**config.mk**
```make
export PLATFORM = asap7
export DESIGN_NAME = mont_mult_core_flat
export DESIGN_NICKNAME = d
export VERILOG_FILES = /design/src/rtl/mont_pkg.sv /design/src/rtl/mont_mult_core_if.sv /design/src/rtl/mont_step.sv /design/src/rtl/mont_mult_core.sv /design/src/flat_wrapper.sv
export SDC_FILE = /design/constraint.sdc
export NUM_CORES = 1
export LEC_CHECK = 0
export ABC_AREA = 1
export BUFFER_PORTS_ARGS = -buffer_cell BUFx4_ASAP7_75t_R
export CAP_MARGIN = 10
export CORE_AREA = 2.5 2.5 13 13.2
export CORNER = WC
export DETAILED_ROUTE_END_ITERATION = 6
export DIE_AREA = 0 0 15.5 15.7
export GPL_TIMING_DRIVEN = 0
export HOLD_SLACK_MARGIN = 15.0
export PLACE_DENSITY = 0.69
export SLEW_MARGIN = 20
export SYNTH_ARGS = -nofsm -noshare
export SYNTH_HDL_FRONTEND = slang
export SYNTH_SLANG_ARGS = --single-unit
```
**constraint.sdc**
```tcl
# times in ps, capacitances in fF
create_clock -name clk -period 1050 [get_ports clk]
set_input_delay 157.5 -clock clk [delete_from_list [all_inputs] [get_ports clk]]
set_output_delay 157.5 -clock clk [all_outputs]
set_load 2 [all_outputs]
```
**src/rtl/mont_pkg.sv**
```systemverilog
// Shared definitions for the bit-serial radix-2 Montgomery multiplier.
package mont_pkg;
  localparam int unsigned K_DEFAULT = 8;

  typedef enum logic [1:0] {
    IDLE   = 2'd0,
    LOOP   = 2'd1,
    REDUCE = 2'd2
  } state_t;

  // Iteration counter width; clamped to one bit so that K=1 still has a counter.
  function automatic int unsigned cnt_width(input int unsigned k);
    return (k > 1) ? $clog2(k) : 1;
  endfunction

  localparam int unsigned CNT_W_DEFAULT = cnt_width(K_DEFAULT);
endpackage

```
**src/rtl/mont_mult_core_if.sv**
```systemverilog
// Start/done handshake between the modular-multiply sequencer and the Montgomery core.
interface mont_mult_core_if #(parameter int unsigned K = mont_pkg::K_DEFAULT);
  logic         start;
  logic [K-1:0] A;
  logic [K-1:0] B;
  logic [K-1:0] m;
  logic [K-1:0] P_out;
  logic         done;

  modport master (output start, A, B, m, input  P_out, done);
  modport slave  (input  start, A, B, m, output P_out, done);
endinterface

```
**src/rtl/mont_step.sv**
```systemverilog
// One radix-2 Montgomery iteration: add the selected multiplicand, make even, halve.
module mont_step #(
  parameter int unsigned K = mont_pkg::K_DEFAULT
) (
  input  logic [K+1:0] acc,
  input  logic [K-1:0] br,
  input  logic [K-1:0] mr,
  input  logic         a_bit,
  output logic [K+1:0] acc_next
);
  logic [K+1:0] t;

  always_comb begin
    t = acc + (a_bit ? {2'b00, br} : '0);
    if (t[0]) t = t + {2'b00, mr};
    acc_next = {1'b0, t[K+1:1]};
  end
endmodule

```
**src/rtl/mont_mult_core.sv**
```systemverilog
// Bit-serial Montgomery multiplier core: P_out = A*B*2^-K mod m, K+2 cycles per result.
module mont_mult_core
  import mont_pkg::*;
#(
  parameter int unsigned K = K_DEFAULT
) (
  input logic            clk,
  input logic            rst,
  mont_mult_core_if.slave bus
);
  localparam int unsigned CW = cnt_width(K);

  state_t        state;
  logic [K-1:0]  ar;
  logic [K-1:0]  br;
  logic [K-1:0]  mr;
  logic [K+1:0]  acc;
  logic [CW-1:0] cnt;
  logic [K+1:0]  acc_next;
  logic [K-1:0]  reduced;
  logic [K-1:0]  p_reg;
  logic          done_reg;

  mont_step #(.K(K)) u_step (
    .acc      (acc),
    .br       (br),
    .mr       (mr),
    .a_bit    (ar[cnt]),
    .acc_next (acc_next)
  );

  // acc < 2*mr after the loop, so a single conditional subtraction suffices.
  always_comb begin
    reduced = K'((acc >= {2'b00, mr}) ? acc - {2'b00, mr} : acc);
  end

  always_ff @(posedge clk or posedge rst) begin
    if (rst) begin
      state    <= IDLE;
      ar       <= '0;
      br       <= '0;
      mr       <= '0;
      acc      <= '0;
      cnt      <= '0;
      p_reg    <= '0;
      done_reg <= 1'b0;
    end else begin
      done_reg <= 1'b0;
      case (state)
        IDLE: begin
          if (bus.start) begin
            ar    <= bus.A;
            br    <= bus.B;
            mr    <= bus.m;
            acc   <= '0;
            cnt   <= '0;
            state <= LOOP;
          end
        end
        LOOP: begin
          acc <= acc_next;
          cnt <= cnt + 1'b1;
          if (cnt == CW'(K - 1)) state <= REDUCE;
        end
        REDUCE: begin
          p_reg    <= reduced;
          done_reg <= 1'b1;
          state    <= IDLE;
        end
        default: state <= IDLE;
      endcase
    end
  end

  assign bus.P_out = p_reg;
  assign bus.done  = done_reg;
endmodule
```
**src/flat_wrapper.sv**
```systemverilog
// flat-port wrapper written by rule: the top's interface ports become plain ports
module mont_mult_core_flat import mont_pkg::*;
#(
  parameter int unsigned K = K_DEFAULT
)
  (clk, rst, bus_start, bus_A, bus_B, bus_m, bus_P_out, bus_done);
  mont_mult_core_if #(.K(K)) bus_i ();
  input logic clk;
  input logic rst;
  input wire logic [$bits(bus_i.start)-1:0] bus_start;
  input wire logic [$bits(bus_i.A)-1:0] bus_A;
  input wire logic [$bits(bus_i.B)-1:0] bus_B;
  input wire logic [$bits(bus_i.m)-1:0] bus_m;
  output wire logic [$bits(bus_i.P_out)-1:0] bus_P_out;
  output wire logic [$bits(bus_i.done)-1:0] bus_done;
  assign bus_i.start = bus_start;
  assign bus_i.A = bus_A;
  assign bus_i.B = bus_B;
  assign bus_i.m = bus_m;
  assign bus_P_out = bus_i.P_out;
  assign bus_done = bus_i.done;
  mont_mult_core #(.K(K)) u_core (.clk(clk), .rst(rst), .bus(bus_i));
endmodule
```
**asap7_excerpts/config.mk**
```make
# From asap7/config.mk (excerpt)
# A value set with ?= is a default, which the design's own settings replace.
export DONT_USE_CELLS          = *x1p*_ASAP7* *xp*_ASAP7*
export DONT_USE_CELLS          += SDF* ICG*
export PLACE_DENSITY ?= 0.60
export MIN_ROUTING_LAYER       ?= M2
export MIN_CLK_ROUTING_LAYER   ?= M4
export MAX_ROUTING_LAYER       ?= M7
```
**asap7_excerpts/tech.lef**
```lef
# From asap7/lef/asap7_tech_1x_201209.lef (excerpt)
LAYER M1
  TYPE ROUTING ;
  DIRECTION VERTICAL ;
  PITCH 0.036 ;
  WIDTH 0.018 ;
END M1
LAYER M2
  TYPE ROUTING ;
  DIRECTION HORIZONTAL ;
  WIDTH 0.018 ;
  PITCH 0.045 0.036 ;
END M2
LAYER M3
  TYPE ROUTING ;
  DIRECTION VERTICAL ;
  PITCH 0.036 ;
  WIDTH 0.018 ;
END M3
LAYER M4
  TYPE ROUTING ;
  DIRECTION HORIZONTAL ;
  PITCH 0.048 ;
  WIDTH 0.024 ;
END M4
LAYER M5
  TYPE ROUTING ;
  DIRECTION VERTICAL ;
  PITCH 0.048 ;
  WIDTH 0.024 ;
END M5
LAYER M6
  TYPE ROUTING ;
  DIRECTION HORIZONTAL ;
  PITCH 0.064 ;
  WIDTH 0.032 ;
END M6
LAYER M7
  TYPE ROUTING ;
  DIRECTION VERTICAL ;
  PITCH 0.064 ;
  WIDTH 0.032 ;
  TYPE ROUTING ;
  DIRECTION VERTICAL ;
END M7
# From asap7/lef/asap7sc7p5t_28_R_1x_220121a.lef (excerpt)
SITE asap7sc7p5t
  CLASS CORE ;
  SIZE 0.054 BY 0.270 ;
END asap7sc7p5t
```
**asap7_excerpts/setRC.tcl**
```tcl
# From asap7/setRC.tcl (excerpt)
# kohm/um and fF/um, for estimates until the routed wires are extracted.
set_layer_rc -layer M2 -resistance 4.62311E-02 -capacitance 1.84542E-01
set_layer_rc -layer M3 -resistance 3.63251E-02 -capacitance 1.53955E-01
set_layer_rc -layer M4 -resistance 2.03083E-02 -capacitance 1.89434E-01
set_layer_rc -layer M5 -resistance 1.93005E-02 -capacitance 1.71593E-01
set_layer_rc -layer M6 -resistance 1.18619E-02 -capacitance 1.76146E-01
set_layer_rc -layer M7 -resistance 1.25311E-02 -capacitance 1.47030E-01
set_wire_rc -signal -resistance 3.23151E-02 -capacitance 1.73323E-01
set_wire_rc -clock -resistance 5.13971E-02 -capacitance 1.44549E-01
```
**asap7_excerpts/cells.lib**
```liberty
/* An excerpt, not the whole library; the values are those that the flow read. It holds, for a
   selection of cell families, the type with the most total area after synthesis of the first run.
   It also covers part of the worst setup path after synthesis of the first run. Some of that path's
   arcs have their delay table, with only the index points near the path's slews and loads. Of an
   arc's conditions, only those that set its delay on the path are kept. The other tables are
   samples, cut to their first index points. All files have the units and conditions of the first.
   Other cells, attributes and tables are omitted. */
/* asap7/lib/NLDM/asap7sc7p5t_AO_RVT_SS_nldm_211120.lib.gz */
library (asap7sc7p5t_AO_RVT_SS_nldm_211120) {
  delay_model : table_lookup;
  capacitive_load_unit (1,ff);
  leakage_power_unit : "1pW";
  time_unit : "1ps";
  voltage_unit : "1V";
  nom_temperature : 100;
  nom_voltage : 0.63;
  operating_conditions (PVT_0P63V_100C) {
    process : 1;
    temperature : 100;
    voltage : 0.63;
  }
  cell (AO21x1_ASAP7_75t_R) {
    area : 0.08748;
    leakage_power () {
      value : 1595.57;
    }
    pin (Y) {
      direction : output;
      function : "(A1 * A2) + (B)";
    }
    pin (A1) {
      direction : input;
      capacitance : 0.514506;
    }
    pin (A2) {
      direction : input;
      capacitance : 0.528252;
    }
    pin (B) {
      direction : input;
      capacitance : 0.529141;
    }
  }
}
/* asap7/lib/NLDM/asap7sc7p5t_INVBUF_RVT_SS_nldm_220122.lib.gz */
library (asap7sc7p5t_INVBUF_RVT_SS_nldm_211120) {
  lu_table_template (delay_template_7x7_x1) {
    variable_1 : input_net_transition;
    variable_2 : total_output_net_capacitance;
  }
  cell (INVx1_ASAP7_75t_R) {
    area : 0.04374;
    pin (Y) {
      direction : output;
      function : "!A";
      timing () {
        related_pin : "A";
        timing_sense : negative_unate;
        timing_type : combinational;
        cell_fall (delay_template_7x7_x1) {
          index_1 ("10, 20, 40");
          index_2 ("1.44, 2.88, 5.76");
          values ( \
            "13.475, 20.5114, 34.4091", \
            "17.2632, 24.2587, 38.2193", \
            "23.5335, 31.9242, 45.8725" \
          );
        }
      }
    }
    pin (A) {
      direction : input;
      capacitance : 0.578766;
    }
  }
}
/* asap7/lib/NLDM/asap7sc7p5t_OA_RVT_SS_nldm_211120.lib.gz */
library (asap7sc7p5t_OA_RVT_SS_nldm_211120) {
  lu_table_template (delay_template_7x7_x1) {
    variable_1 : input_net_transition;
    variable_2 : total_output_net_capacitance;
  }
  cell (OAI21x1_ASAP7_75t_R) {
    area : 0.11664;
    leakage_power () {
      value : 1909.21;
    }
    pin (Y) {
      direction : output;
      function : "(!A1 * !A2) + (!B)";
      timing () {
        related_pin : "A2";
        timing_sense : negative_unate;
        timing_type : combinational;
        cell_fall (delay_template_7x7_x1) {
          index_1 ("20, 40, 80, 160, 320");
          index_2 ("1.44, 2.88");
          values ( \
            "18.25, 24.5321", \
            "22.7291, 29.7873", \
            "29.6402, 38.1555", \
            "39.1273, 50.472", \
            "51.7722, 67.3985" \
          );
        }
      }
    }
    pin (A1) {
      direction : input;
      capacitance : 1.02824;
    }
    pin (A2) {
      direction : input;
      capacitance : 0.874367;
    }
    pin (B) {
      direction : input;
      capacitance : 1.16756;
    }
  }
}
/* asap7/lib/NLDM/asap7sc7p5t_SEQ_RVT_SS_nldm_220123.lib */
library (asap7sc7p5t_SEQ_RVT_SS_nldm_220123) {
  lu_table_template (delay_template_7x7) {
    variable_1 : input_net_transition;
    variable_2 : total_output_net_capacitance;
  }
  power_lut_template (passive_power_template_7x1) {
    variable_1 : input_transition_time;
  }
  cell (DFFASRHQNx1_ASAP7_75t_R) {
    area : 0.37908;
    leakage_power () {
      value : 4004.39;
    }
    pin (QN) {
      direction : output;
      function : "IQN";
      timing () {
        related_pin : "CLK";
        timing_sense : non_unate;
        timing_type : rising_edge;
        cell_fall (delay_template_7x7) {
          index_1 ("5, 10");
          index_2 ("1.44, 2.88, 5.76");
          values ( \
            "89.6984, 103.894, 124.444", \
            "91.5516, 105.75, 126.286" \
          );
        }
      }
    }
    pin (CLK) {
      direction : input;
      capacitance : 0.433982;
      internal_power () {
        when : "(!D * !RESETN * !SETN * !QN)";
        rise_power (passive_power_template_7x1) {
          index_1 ("5, 10, 20");
          values ( \
            "0.212268, 0.210696, 0.208206" \
          );
        }
      }
    }
    pin (D) {
      direction : input;
      capacitance : 0.527811;
    }
    pin (RESETN) {
      direction : input;
      capacitance : 0.704025;
    }
    pin (SETN) {
      direction : input;
      capacitance : 1.02641;
    }
    ff (IQN,IQNN) {
      clear : "!SETN";
      clocked_on : "CLK";
      next_state : "!D";
      preset : "!RESETN";
    }
  }
}
/* asap7/lib/NLDM/asap7sc7p5t_SIMPLE_RVT_SS_nldm_211120.lib.gz */
library (asap7sc7p5t_SIMPLE_RVT_SS_nldm_211120) {
  lu_table_template (delay_template_7x7_x1) {
    variable_1 : input_net_transition;
    variable_2 : total_output_net_capacitance;
  }
  cell (FAx1_ASAP7_75t_R) {
    area : 0.20412;
    pin (CON) {
      direction : output;
      function : "(!A * !B) + (!A * !CI) + (!B * !CI)";
    }
    pin (SN) {
      direction : output;
      function : "(A * B * !CI) + (A * !B * CI) + (!A * B * CI) + (!A * !B * !CI)";
      timing () {
        related_pin : "CI";
        timing_sense : non_unate;
        timing_type : combinational;
        cell_fall (delay_template_7x7_x1) {
          index_1 ("20, 40, 80");
          index_2 ("1.44, 2.88, 5.76");
          values ( \
            "82.4697, 126.206, 213.681", \
            "87.9102, 131.954, 219.556", \
            "100.168, 144.873, 230.908" \
          );
        }
      }
    }
    pin (A) {
      direction : input;
      capacitance : 1.68142;
    }
    pin (B) {
      direction : input;
      capacitance : 1.83977;
    }
    pin (CI) {
      direction : input;
      capacitance : 1.3961;
    }
  }
  cell (NOR2x1_ASAP7_75t_R) {
    area : 0.08748;
    leakage_power () {
      value : 1352.53;
    }
    pin (Y) {
      direction : output;
      function : "(!A * !B)";
    }
    pin (A) {
      direction : input;
      capacitance : 0.940205;
    }
    pin (B) {
      direction : input;
      capacitance : 0.955654;
    }
  }
  cell (NOR2x2_ASAP7_75t_R) {
    area : 0.1458;
    pin (Y) {
      direction : output;
      function : "(!A * !B)";
      timing () {
        related_pin : "B";
        timing_sense : negative_unate;
        timing_type : combinational;
        cell_rise (delay_template_7x7_x1) {
          index_1 ("10, 20, 40");
          index_2 ("1.44, 2.88, 5.76");
          values ( \
            "13.7736, 18.5848, 27.926", \
            "16.6781, 21.4803, 30.8185", \
            "20.7427, 27.0768, 37.1449" \
          );
        }
      }
    }
    pin (A) {
      direction : input;
      capacitance : 1.81013;
    }
    pin (B) {
      direction : input;
      capacitance : 1.92722;
    }
  }
  cell (XOR2x2_ASAP7_75t_R) {
    area : 0.16038;
    pin (Y) {
      direction : output;
      function : "(A * !B) + (!A * B)";
      timing () {
        related_pin : "B";
        timing_sense : negative_unate;
        timing_type : combinational;
        when : "A";
        cell_rise (delay_template_7x7_x1) {
          index_1 ("80, 160");
          index_2 ("1.44, 2.88");
          values ( \
            "69.838, 75.7896", \
            "83.8464, 89.8655" \
          );
        }
      }
    }
    pin (A) {
      direction : input;
      capacitance : 0.847255;
    }
    pin (B) {
      direction : input;
      capacitance : 0.901156;
    }
  }
}
```
-- Use of the excerpt's cells after synthesis of the first run
- instances and area (cell type ; number ; area of all instances (um^2)):
    DFFASRHQNx1 ; 47 ; 17.817
    NOR2x1 ; 56 ; 4.899
    OAI21x1 ; 37 ; 4.316
    AO21x1 ; 40 ; 3.499
    INVx1 ; 66 ; 2.887
    FAx1 ; 10 ; 2.041
    XOR2x2 ; 11 ; 1.764
    NOR2x2 ; 3 ; 0.437
    other types (24) ; 140 ; 15.601
    all cells ; 410 ; 53.261

-- Cell delays on the worst setup path before layout of the first run
No wires, ideal clock.
- kind: register to register
- clock arrival at the launching flip-flop: 0.0 ps
- arcs (cell type ; pins ; edges ; input transition (ps) ; output load (fF) ; arc delay (ps) ; output arrival (ps)):
    DFFASRHQNx1 ; CLK to QN ; rise to fall ; 0.0 ; 4.22 ; 111.6 ; 111.6
    BUFx12f ; A to Y ; fall to fall ; 72.7 ; 9.44 ; 46.4 ; 158.0
    AOI21x1 ; A1 to Y ; fall to rise ; 18.6 ; 1.84 ; 25.2 ; 183.2
    NAND2x1 ; B to Y ; rise to fall ; 42.5 ; 1.03 ; 20.2 ; 203.4
    AOI21x1 ; A1 to Y ; fall to rise ; 22.2 ; 5.33 ; 48.5 ; 251.9
    OAI21x1 ; A2 to Y ; rise to fall ; 89.2 ; 2.73 ; 38.6 ; 290.5
    XOR2x2 ; A to Y ; fall to rise ; 45.7 ; 4.95 ; 73.3 ; 363.8
    INVx3 ; A to Y ; rise to fall ; 45.0 ; 2.86 ; 20.3 ; 384.2
    NOR2x2 ; B to Y ; fall to rise ; 20.7 ; 2.13 ; 19.1 ; 403.3
    INVx2 ; A to Y ; rise to fall ; 25.9 ; 1.02 ; 12.6 ; 415.9
    OAI21x1 ; A1 to Y ; fall to rise ; 11.8 ; 0.92 ; 18.4 ; 434.3
    NAND2x1 ; B to Y ; rise to fall ; 27.9 ; 5.56 ; 38.3 ; 472.6
    OA211x2 ; B to Y ; fall to fall ; 56.9 ; 1.06 ; 69.4 ; 542.0
    AOI21x1 ; B to Y ; fall to rise ; 22.6 ; 1.39 ; 24.7 ; 566.7
    FAx1 ; CI to SN ; rise to fall ; 37.6 ; 3.40 ; 147.2 ; 713.9
    XOR2x2 ; B to Y ; fall to rise ; 111.7 ; 0.58 ; 71.8 ; 785.7
    INVx1 ; A to Y ; rise to fall ; 18.2 ; 1.46 ; 16.7 ; 802.4
    OAI21x1 ; A1 to Y ; fall to rise ; 18.8 ; 0.87 ; 20.2 ; 822.5
    OAI21x1 ; A2 to Y ; rise to fall ; 26.2 ; 1.91 ; 21.8 ; 844.3
    NAND2x2 ; B to Y ; fall to rise ; 32.3 ; 0.53 ; 17.5 ; 861.8
- arrival: 861.8 ps
- required time: 1014.3 ps
- path slack: 152.6 ps

==> metrics.txt, run 1 <==
Max-Cap Viols 0; DR WL/cell 1.72 um; Hold WC Path Type reg2reg; first-pass GRT wire length 1.64 mm; share of layout cells above drive strength 1 22.2%; I/O pins 36; CTS Buf Count 5; IO Port Bufs 35; Yosys warning count 1; via count 3,544; Die ar. 243 um2; GRT Total Usage 5.14%; root buffer cell BUFx2; Fillers 617; clock buffer depth 2; dpl hpwl 834 um; Post-CTS Hold Buffers 0; status complete, no violations; Reg2Reg Depth 19; FMAX 1030 MHz; Initial Utilization 49.8%; Netlist cell types 32; clock transition at the registers of the reported paths 65 ps; Largest Register u_core.acc; Max Slew Vio Count 0; Final min period 966 ps; M4 GRT Util 2.26%; DIE HEIGHT 15.7 um; sequential share of the synthesized area 33.5%; Antenna Cells 0; flops & latches, synth 47; Total Neg Setup Slack 0 ps; Synth Area per Inst 0.130 um2; crit path DAT 1035 ps; cell at the slowest stage of the critical path FAx1; cell row count 38; period utilisation layout 92.0%; critical path type reg2reg; post-CTS sizing 0; number of flip-flops in the largest register 9; DRC 0; DRT Wirelength 991 um; Worst-Margin Slew 185 ps; Critical Path, Cell by Cell BUFx12f -> AOI21x1 -> NAND2x1 -> AOI21x1 -> OAI21x1 -> XOR2x2 -> INVx3 -> NOR2x2 -> INVx2 -> OAI21x1 -> NAND2x1 -> OA211x2 -> AOI21x1 -> FAx1 -> XOR2x2 -> INVx1 -> OAI21x1 -> OAI21x1 -> NAND2x2; routing usage on M2 11.0%; largest net degree at the start of global routing 25; Post-DRT Antenna Nets 0; crit-path max cell delay 159 ps; RD Place Congestion 0.571; Startpoint Class flop; most common cell in the synthesized netlist INVx1; Worst-Skew Late Latency 86 ps; Post-synth top cells INVx1, NOR2x1, DFFASRHQNx1; nets 536; GRT Max-Usage Layer M2; GR Overflow Total 0; Worst Path Buf+Inv 4; Levels on crit path 19; Yosys top cell area share 33.5%; global routing M3 resource utilization 10.3%; most frequent CP cell OAI21x1; CP endpoint kind flop; Gate Count Post-Synth 410; H-tree depth 2; clk sinks 47; setup violators final 0; crit-path max FO 10; # Post-CTS Setup Buffers 0; RSZ-0062 raised after global routing false; Yosys top cell by area DFFASRHQNx1; total iterations of the first detailed-routing run 3; Slew Limit Headroom 42.2%; initial drt markers 61; Hold Path Depth 1; area grow syn2layout 16.6%; ys flop type DFFASRHQNx1; Worst Clk Skew 9.91 ps; Post-synth ARST share 100%; Largest delay share family, worst path compound AO/OA/AOI/OAI gates; CP required 1118 ps; drt via density 6.16; core area 107 um2; CTS tree built; largest cells by area after synthesis DFFASRHQNx1, NOR2x1, OAI21x1; final hold vios 0; chip width 15.5 um; vias in the first global route 3,397; Post-Syn Area 53.3 um2; R2R setup slack 84 ps
[cell usage in the layout (no fill, tap or decap), drive strengths merged, types with 8 or more instances in the layout]
master,netlist,final
TIEHI,1,47
NAND3,10,10
AO21,40,40
NAND2,42,42
NOR2,59,59
AOI21,25,25
FA,10,10
XOR2,11,11
AND2,8,8
DFFASRHQN,47,47
OA21,10,10
INV,71,71
BUF,15,58
OAI21,37,37
[final timing paths]
kind	start	endpoint
setup / recovery	u_core.cnt[0]	u_core.acc[6]
hold / removal	u_core.bus.P_out[0]	u_core.bus.P_out[0]
setup reg to reg	u_core.cnt[0]	u_core.acc[6]
hold reg to reg	u_core.bus.P_out[0]	u_core.bus.P_out[0]
max in group asynchronous	rst	u_core.cnt[1]
min in group asynchronous	rst	u_core.state[0]
[worst register-to-register path, delay by kind of cell, from the launching register on]
kind | cells | stage delay (ps)
adder cells (fa/ha/maj) | 1 | 159
AO/OA/AOI/OAI | 8 | 291
XOR/XNOR | 2 | 158
buffers and inverters | 4 | 102
flip-flops | 1 | 136
AND/OR/NAND/NOR | 4 | 102
[cell type report]
| class | count | area (um2) | area share [%] |
|---|---|---|---|
| plain buffers | 15 | 1.36 | 2.18 |
| clock buffers | 7 | 0.744 | 1.20 |
| inverters | 71 | 3.22 | 5.19 |
| multi-input cells | 276 | 30.9 | 49.7 |
| flip-flops and latches | 47 | 17.8 | 28.7 |
| well taps | 76 | 2.22 | 3.57 |
| tie cells | 47 | 2.06 | 3.31 |
| repair buffers | 36 | 3.83 | 6.18 |
[logic make-up after synthesis]
kind of cell | count (synthesis) | synth area share, %
AO/OA/AOI/OAI | 127 | 25.8
other | 1 | 0.0821
flip-flops | 47 | 33.5
AND/OR/NAND/NOR | 125 | 24.1
adder cells (fa/ha/maj) | 10 | 3.83
buffers and inverters | 86 | 8.54
XOR/XNOR | 14 | 4.22
[stage by stage]
step / instance area [um2] / hold slack (ps) / instances / worst slack [ps] / utilization (%)
2_1_floorplan: 55.3 / 79.1 / 456 / 153 / -
5_1_grt: 62.1 / 84.1 / 575 / 44.0 / 58.1
4_1_cts: 62.1 / 81.4 / 575 / 82.3 / 58.1
3_3_place_gp: 61.1 / 82.1 / 567 / 92.4 / 57.1
3_5_place_dp: 61.4 / 83.4 / 568 / 88.5 / 57.4
6_report: 62.1 / 80.7 / 575 / 83.7 / 58.1
[per-layer routing]
| layer | vias to the layer above | wire, um |
|---|---|---|
| M2 | 1994 | 387 |
| M4 | 21 | 83 |
| M5 | 0 | 31 |
| M7 | - | 0 |
| M6 | 0 | 0 |
| M3 | 117 | 488 |
| M1 | 1412 | - |
Power of run 1 is left out: the tool's default activity adds up to more than one toggle a clock period on the data nets, which glitch-free logic cannot reach.
==> inputs of run 2 (changes only) <==
--- a/config.mk
+++ b/config.mk
@@ -14,7 +14,7 @@
 export DIE_AREA = 0 0 15.5 15.7
 export GPL_TIMING_DRIVEN = 0
 export HOLD_SLACK_MARGIN = 15.0
-export PLACE_DENSITY = 0.69
+export PLACE_DENSITY = 0.65
 export SLEW_MARGIN = 20
 export SYNTH_ARGS = -nofsm -noshare
 export SYNTH_HDL_FRONTEND = slang
==> run 2 against run 1 <==
Net effect:
- global-route usage is essentially flat
- critical endpoint unchanged
- design area is essentially flat
- first-iteration DRC count shrank 13%
- clock skew shrank 1.4 ps
- count of clock-buffer cells in the layout shrank 1
- fmax shrank 0.35%
- worst setup slack lost 3.4 ps
- sequential share of layout area is essentially flat
==> metrics.txt, run 2 (same netlist as run 1, synthesis figures left out) <==
DRC 0 (unchanged); DR WL/cell 1.72 um (-0.20%); cell row count 38 (unchanged); Post-DRT Antenna Nets 0 (unchanged); Hold WC Path Type reg2reg; CP required 1116 ps (-2 ps); M4 GRT Util 2.37% (+0.11 points); clock buffer depth 2 (unchanged); Worst-Margin Slew 185 ps (+0.340 ps); GRT Total Usage 5.13% (-0.012 points); H-tree depth 2 (unchanged); crit-path max cell delay 159 ps (about the same); R2R setup slack 80 ps (-3 ps); Hold Path Depth 1 (unchanged); DRT Wirelength 989 um (-0.20%); critical path type reg2reg; Reg area 17.8 um2 (unchanged); Worst R2R End u_core.acc[6]; Worst-Skew Late Latency 83 ps (-3 ps); dpl hpwl 849 um (+1.8%); RSZ-0062 raised after global routing false; area grow syn2layout 16.5% (about the same); most common cell after layout, fill and taps aside INVx1; Worst Clk Skew 8.51 ps (-1.40 ps); Max-Cap Viols 0 (unchanged); crit-path max FO 10 (unchanged); Levels on crit path 19 (unchanged); # Post-CTS Setup Buffers 0 (unchanged); post-CTS sizing 0 (unchanged); GR Overflow Total 0 (unchanged); crit path DAT 1036 ps (about the same); share of layout cells above drive strength 1 22.2% (unchanged); GRT Max-Usage Layer M2; number of flip-flops in the largest register 9 (unchanged); most frequent CP cell OAI21x1; area of the multi-input gates 30.9 um2 (unchanged); vias in the first global route 3,305 (-2.7%); root buffer cell BUFx2; via count 3,528 (-0.45%); Max Slew Vio Count 0 (unchanged); largest net degree at the start of global routing 25 (unchanged); Post-CTS Hold Buffers 0 (unchanged); Critical Path, Cell by Cell BUFx12f -> AOI21x1 -> NAND2x1 -> AOI21x1 -> OAI21x1 -> XOR2x2 -> INVx3 -> NOR2x2 -> INVx2 -> OAI21x1 -> NAND2x1 -> OA211x2 -> AOI21x1 -> FAx1 -> XOR2x2 -> INVx1 -> OAI21x1 -> OAI21x1 -> NAND2x2; Fillers 619 (+0.32%); cell at the slowest stage of the critical path FAx1; routing usage on M2 11.3% (+0.34 points); final core occ 58.0% (about the same); IO Port Bufs 35 (unchanged); Largest delay share family, worst path compound AO/OA/AOI/OAI gates; period utilisation layout 92.4% (+0.32 points); CTS tree built; Largest Register u_core.acc; Antenna Cells 0 (unchanged); CTS Buf Count 5 (unchanged); Initial Utilization 49.8% (unchanged); drt via density 6.14 (-0.45%); Reg2Reg Depth 19 (unchanged); I/O pins 36 (unchanged); worst reg2reg startpoint u_core.cnt[0]; commonest non-fill, non-tap cells in the layout INVx1, NOR2x1, DFFASRHQNx1, TIEHIx1, AO21x1; setup violators final 0 (unchanged); clk sinks 47 (unchanged); HP Start u_core.bus.P_out[7]; FMAX 1030 MHz (-0.35%); Final min period 970 ps (+3.38 ps); Die ar. 243 um2 (unchanged); nets 537 (+0.19%); global routing M3 resource utilization 9.92% (-0.40 points); clock transition at the registers of the reported paths 61 ps (-4 ps); Worst Path Buf+Inv 4 (unchanged); first-pass GRT wire length 1.64 mm (-0.49%); status complete, no violations; DIE HEIGHT 15.7 um (unchanged); CP endpoint kind flop; Hold EP u_core.bus.P_out[7]; chip width 15.5 um (unchanged); final hold vios 0 (unchanged); RD Place Congestion 0.568 (-0.53%); total iterations of the first detailed-routing run 2 (-1); Slew Limit Headroom 42.1% (-0.11 points); Startpoint Class flop; setup ws final 80.3 ps (-3.38 ps); initial drt markers 53 (-13%); Place WS 83.6 ps (-4.87 ps); core area 107 um2 (unchanged); Total Neg Setup Slack 0 ps (unchanged)
run 2: cell count changes in the layout (fill, tap and decap cells not counted):
cell / change
BUFx2: +1
BUFx12f: +1
BUFx8: -1
BUFx10: -1
run 2: layout make-up:
cell class	instances	area share, %
multi-input cells	276	49.7
well taps	76	3.57
plain buffers	15	2.19
repair buffers	37	6.60
clock buffers	6	0.705
tie cells	47	3.31
inverters	71	5.19
flip-flops and latches	47	28.7
run 2: worst register-to-register path: stages (launching register included):
cell and delay (ps):
DFFASRHQNx1 136, BUFx12f 50, AOI21x1 28, NAND2x1 21, AOI21x1 56, OAI21x1 45, XOR2x2 76, INVx3 21
NOR2x2 20, INVx2 13, OAI21x1 20, NAND2x1 42, OA211x2 74, AOI21x1 29, FAx1 159, XOR2x2 83
INVx1 17, OAI21x1 21, OAI21x1 22, NAND2x2 19
run 2: stage by stage:
stage | hold WS [ps] | area, um2 | cells
2_1_floorplan | 79.1 | 55.3 | 456
4_1_cts | 78.1 | 62.1 | 575
6_report | 80.0 | 62.1 | 575
3_5_place_dp | 83.3 | 61.6 | 569
3_3_place_gp | 82.0 | 61.1 | 567
5_1_grt | 71.2 | 62.1 | 575
run 2: routing by layer:
layer / vias up / wire [um]
M4: 18 / 93
M6: 0 / 0
M2: 1972 / 398
M1: 1413 / -
M7: - / 0
M3: 125 / 470
M5: 0 / 28
run 2: worst max-delay path by stage:
stage	end	slack, ps	start
CTS	u_core.acc[6]	78	u_core.cnt[0]
detailed placement	u_core.acc[6]	84	u_core.cnt[0]
finish	u_core.acc[6]	80	u_core.cnt[0]
global placement	u_core.acc[6]	91	u_core.cnt[0]
global route	u_core.acc[6]	35	u_core.cnt[0]
floorplan	u_core.acc[6]	153	u_core.cnt[0]
Power of run 2 is left out for the same reason.
